$ cat src/rtl/cpu_sequencer.sv
// rtl/cpu_sequencer.sv - multi-cycle controller for the 16-bit register/ALU datapath
// Optional illegal-instruction trap state: define CPU_SEQ_ILLEGAL_TRAP_EN.
module cpu_sequencer #(
    parameter int DATA_W = 16
) (
    input  logic              clk,
    input  logic              reset,
    input  logic              s,
    input  logic [15:0]       in,
    output logic              w,
    output logic [2:0]        readnum,
    output logic [2:0]        writenum,
    output logic              write,
    output logic              loada,
    output logic              loadb,
    output logic              loadc,
    output logic              asel,
    output logic              bsel,
    output logic [1:0]        vsel,
    output logic [1:0]        shift,
    output logic [1:0]        ALUop,
    output logic [DATA_W-1:0] sximm5,
    output logic [DATA_W-1:0] sximm8,
    output logic              err
);

    typedef enum logic [2:0] {
        ST_WAIT   = 3'd0,
        ST_DECODE = 3'd1,
        ST_GET_A  = 3'd2,
        ST_GET_B  = 3'd3,
        ST_ALU    = 3'd4,
        ST_WB_REG = 3'd5,
        ST_WB_IMM = 3'd6
`ifdef CPU_SEQ_ILLEGAL_TRAP_EN
        ,
        ST_HALT   = 3'd7
`endif
    } state_t;

    state_t      state_q, state_d;
    logic [15:0] ir_q, ir_d;

    logic [2:0] opc, rn, rd, rm;
    logic [1:0] op, sh;
    logic       is_movi, is_mov, is_add, is_cmp, is_and, is_mvn;
    logic       write_raw;

    assign opc = ir_q[15:13];
    assign op  = ir_q[12:11];
    assign rn  = ir_q[10:8];
    assign rd  = ir_q[7:5];
    assign sh  = ir_q[4:3];
    assign rm  = ir_q[2:0];

    assign is_movi = (opc == 3'b110) && (op == 2'b10);
    assign is_mov  = (opc == 3'b110) && (op == 2'b00);
    assign is_add  = (opc == 3'b101) && (op == 2'b00);
    assign is_cmp  = (opc == 3'b101) && (op == 2'b01);
    assign is_and  = (opc == 3'b101) && (op == 2'b10);
    assign is_mvn  = (opc == 3'b101) && (op == 2'b11);

    assign sximm8 = {{(DATA_W-8){ir_q[7]}}, ir_q[7:0]};
    assign sximm5 = {{(DATA_W-5){ir_q[4]}}, ir_q[4:0]};

    always_comb begin
        state_d = state_q;
        ir_d    = ir_q;
        unique case (state_q)
            ST_WAIT: begin
                if (s) begin
                    ir_d    = in;
                    state_d = ST_DECODE;
                end
            end
            ST_DECODE: begin
                if (is_movi)
                    state_d = ST_WB_IMM;
                else if (is_mov || is_mvn)
                    state_d = ST_GET_B;
                else if (is_add || is_and || is_cmp)
                    state_d = ST_GET_A;
                else
`ifdef CPU_SEQ_ILLEGAL_TRAP_EN
                    state_d = ST_HALT;
`else
                    state_d = ST_WAIT;
`endif
            end
            ST_GET_A:  state_d = ST_GET_B;
            ST_GET_B:  state_d = ST_ALU;
            ST_ALU:    state_d = is_cmp ? ST_WAIT : ST_WB_REG;
            ST_WB_REG: state_d = ST_WAIT;
            ST_WB_IMM: state_d = ST_WAIT;
`ifdef CPU_SEQ_ILLEGAL_TRAP_EN
            ST_HALT:   state_d = ST_HALT;
`endif
            default:   state_d = ST_WAIT;
        endcase
    end

    always_ff @(posedge clk) begin
        if (reset) begin
            state_q <= ST_WAIT;
        end else begin
            state_q <= state_d;
            ir_q    <= ir_d;
        end
    end

    // ALUop stays ADD outside the ALU state so status flags only move on CMP.
    always_comb begin
        w         = 1'b0;
        readnum   = 3'b000;
        writenum  = 3'b000;
        write_raw = 1'b0;
        loada     = 1'b0;
        loadb     = 1'b0;
        loadc     = 1'b0;
        asel      = 1'b0;
        bsel      = 1'b0;
        vsel      = 2'b00;
        shift     = 2'b00;
        ALUop     = 2'b00;
        err       = 1'b0;
        unique case (state_q)
            ST_WAIT: w = 1'b1;
            ST_GET_A: begin
                readnum = rn;
                loada   = 1'b1;
            end
            ST_GET_B: begin
                readnum = rm;
                loadb   = 1'b1;
            end
            ST_ALU: begin
                shift = sh;
                ALUop = op;
                asel  = is_mov || is_mvn;
                loadc = !is_cmp;
            end
            ST_WB_REG: begin
                vsel      = 2'b11;
                writenum  = rd;
                write_raw = 1'b1;
            end
            ST_WB_IMM: begin
                vsel      = 2'b01;
                writenum  = rn;
                write_raw = 1'b1;
            end
`ifdef CPU_SEQ_ILLEGAL_TRAP_EN
            ST_HALT: err = 1'b1;
`endif
            default: ;
        endcase
    end

    // A reset landing on a writeback edge must not commit the register write.
    assign write = write_raw & ~reset;

endmodule

$ cat config.mk
export PLATFORM = ihp-sg13g2
export DESIGN_NAME = cpu_sequencer
export DESIGN_NICKNAME = d
export VERILOG_FILES = /design/src/rtl/cpu_sequencer.sv
export SDC_FILE = /design/constraint.sdc
export NUM_CORES = 1
export LEC_CHECK = 0
export BUFFER_PORTS_ARGS = -buffer_cell sg13g2_buf_2
export CAP_MARGIN = 10
export CORE_UTILIZATION = 32
export DETAILED_ROUTE_END_ITERATION = 7
export GPL_ROUTABILITY_DRIVEN = 0
export REMOVE_ABC_BUFFERS = 1
export SKIP_CTS_REPAIR_TIMING = 1
export SYNTH_ARGS = -nofsm -noshare
export SYNTH_HDL_FRONTEND = slang
export SYNTH_SLANG_ARGS = --single-unit
$ cat constraint.sdc
create_clock -name clk -period 1.3 [get_ports clk]
set_clock_uncertainty 0.2 [all_clocks]
set_input_delay 0.26 -clock clk [delete_from_list [all_inputs] [get_ports clk]]
set_output_delay 0.26 -clock clk [all_outputs]
set_load 0.03 [all_outputs]
==> summary.txt <==
P_int -> 1.39 mW
cell mode on critical path -> nor2b_2
CTS H-tree depth -> 2
DRT Pass-1 Iters -> 4
R2R cell count -> 6
area grow syn2layout -> 47.9%
TritonCTS buffer count -> 5
Post-DP Area -> 0.00262 mm^2
count leader, synth -> buf_1
max frequency -> 715 MHz
Tapcells -> 0
worst slew pin tran -> 137 ps
largest net degree at the start of global routing -> 9
Clock Pin Slew Worst Setup and Hold Paths -> 40 ps
core box area -> 0.00599 mm^2
Logic pwr share -> 34.9%
RSZ-0062 raised after global routing -> true
die height -> 115 um
Post-synth top flop -> dfrbpq_1
switching share of power -> 31.1%
post-synthesis mux area share -> 14.3%
failing checks -> setup timing
final hold vios -> 0
Synth top cells by count -> buf_1, dfrbpq_1, mux2_1
# rows -> 20
Antenna diodes -> 0
DR vias -> 961
simple-gate area share of the yosys netlist -> 15.6%
clock sink count -> 19
Starting DRT DRC Count -> 51
Detail Route Antenna Nets -> 0
sequential-to-total area share from yosys stat -> 45.7%
Worst path max stage delay -> 200 ps
first-pass GRT wire length -> 6.62 mm
combinational family with the most area after synthesis -> buffers and inverters
Hold Crit Depth -> 2
pwr dens -> 669 mW/mm^2
vias per cell -> 4.58
Setup TNS -> -747 ps
ranking of synthesized cells by area -> dfrbpq_1, mux2_1, buf_1, and2_1, nor2b_1
Final Cell Area -> 0.00301 mm^2
Cell Area, Synth -> 0.00204 mm^2
fin crit period -> 1400 ps
Clock Latency Late Sink -> 190 ps
Slew HR -> 94.5%
GRT overflow -> 0
hold crit path type -> input pin to register
worst hold slack -> 60.4 ps
IO Pins -> 71
clk buf depth -> 2
area leader, netlist -> dfrbpq_1
peak supply drop -> 0.00672 V
Crit Path Max Fanout -> 4
post-synthesis xor/xnor area fraction -> 0%
Yosys top cell area share -> 45.7%
Starting Density -> 34.0%
final period utilization -> 108%
CP max-delay cell -> dfrbpq_2
share of cells above drive strength 1 -> 46.2%
share of power burned in registers -> 51.5%
pins over their fanout limit -> 0
status -> complete, but fails checks
post-layout total power -> 2.02 mW
final slew viol count -> 0
CTS tree -> built
Final Core Density -> 50.3%
area of the die -> 0.0132 mm^2
endpoint type of the worst setup path -> output port
initial antenna violation count -> 0
Detailed Route WL -> 4.72 mm
CP startpoint kind -> register
Yosys reg bits -> 19
cells along the critical path -> nor2b_2, nor2b_2, a22oi_1, inv_1, buf_8
post-synthesis compound-gate area fraction -> 7.47%
warnings from Yosys -> 1
maxcap violations -> 0
vias in the first global route -> 972
Cells after Synth -> 131
fin nets -> 230
Crit Path Category -> register to output port
Syn Area/Cell -> 15.5 um^2
IO Port Bufs -> 68
Psw -> 0.627 mW
Lkg Pwr -> 210 nW
CTS root buffer -> buf_4
Clock power frac -> 13.6%
Yosys cell types -> 21
Crit path required time -> 840 ps
Die Width -> 115 um
worst setup margin -> -98.4 ps
DP Wirelength -> 3.78 mm
Setup Viol. Count Final -> 14
DRC viols -> 0
Total GRT Usage -> 4.88%
WP data arrival -> 940 ps
DR WL/cell -> 22.5 um
[through the flow]
stage,std cells,worst slack (ps)
final,210,-98.4
after global routing,210,-192
after CTS,199,-194
after detailed placement,193,23.8
after global placement,193,53.4
after floorplan,113,-783
[kinds of logic after synthesis]
group / Yosys count
other: 2
buffers and inverters: 44
muxes: 16
AOI/OAI and AO/OA: 15
and+or+nand+nor: 35
DFF: 19
[cell type report]
type | instances | area, um^2
clock buffers | 5 | 72.6
fillers | 347 | 2980
tie cells | 21 | 152
flip-flops and latches | 19 | 936
clock inverters | 1 | 5.44
repair buffers | 91 | 1010
inverters | 7 | 39.9
multi-input cells | 66 | 797
[cells in the final DEF (no fill, tap or decap), drive strengths merged, types with 2 or more instances in the layout]
master and n:
a22oi 7, nor2b 9, nand2 3, tiehi 19, and2 9, buf 96, nand2b 2, inv 8
nand3b 2, nor2 6, mux2 16, o21ai 3, dfrbpq 19, a21oi 4, tielo 2, nor3 3
[critical path: cells and delay by family (launching register included)]
family,cells,cell delay (ps)
AO/OA/AOI/OAI,1,80
flip-flops,1,200
buffers and inverters,2,160
AND/OR/NAND/NOR,2,310
[path summary, 6_finish.rpt]
path / startpoint / to / slack [ps]
setup reg to reg: state_q[1] / ir_q[11] / 80
hold / removal: in[15] / ir_q[15] / 60
setup / recovery: state_q[1] / readnum[0] / -100
hold reg to reg: ir_q[6] / ir_q[6] / 130
[metal layers]
metal	track usage (%)	up-vias	wire [um]
Metal1	-	550	-
Metal2	12.9	395	2850
Metal3	7.34	16	1790
Metal4	0	0	79
Metal5	0	-	0
[power by group through the flow]
stage	clock, mW	combinational (mW)	sequential, mW
floorplan	0	0.167	1.27
global placement	0	0.667	1.04
detailed placement	0	0.668	1.04
CTS	0.285	0.668	1.03
global route	0.312	0.744	1.06
finish	0.274	0.703	1.04
[sequential cells by signal, summed over array words and instances (netlist names)]
name	count
ir_q	16
state_q	3
Note: power is estimated with default switching activity, not from simulation.
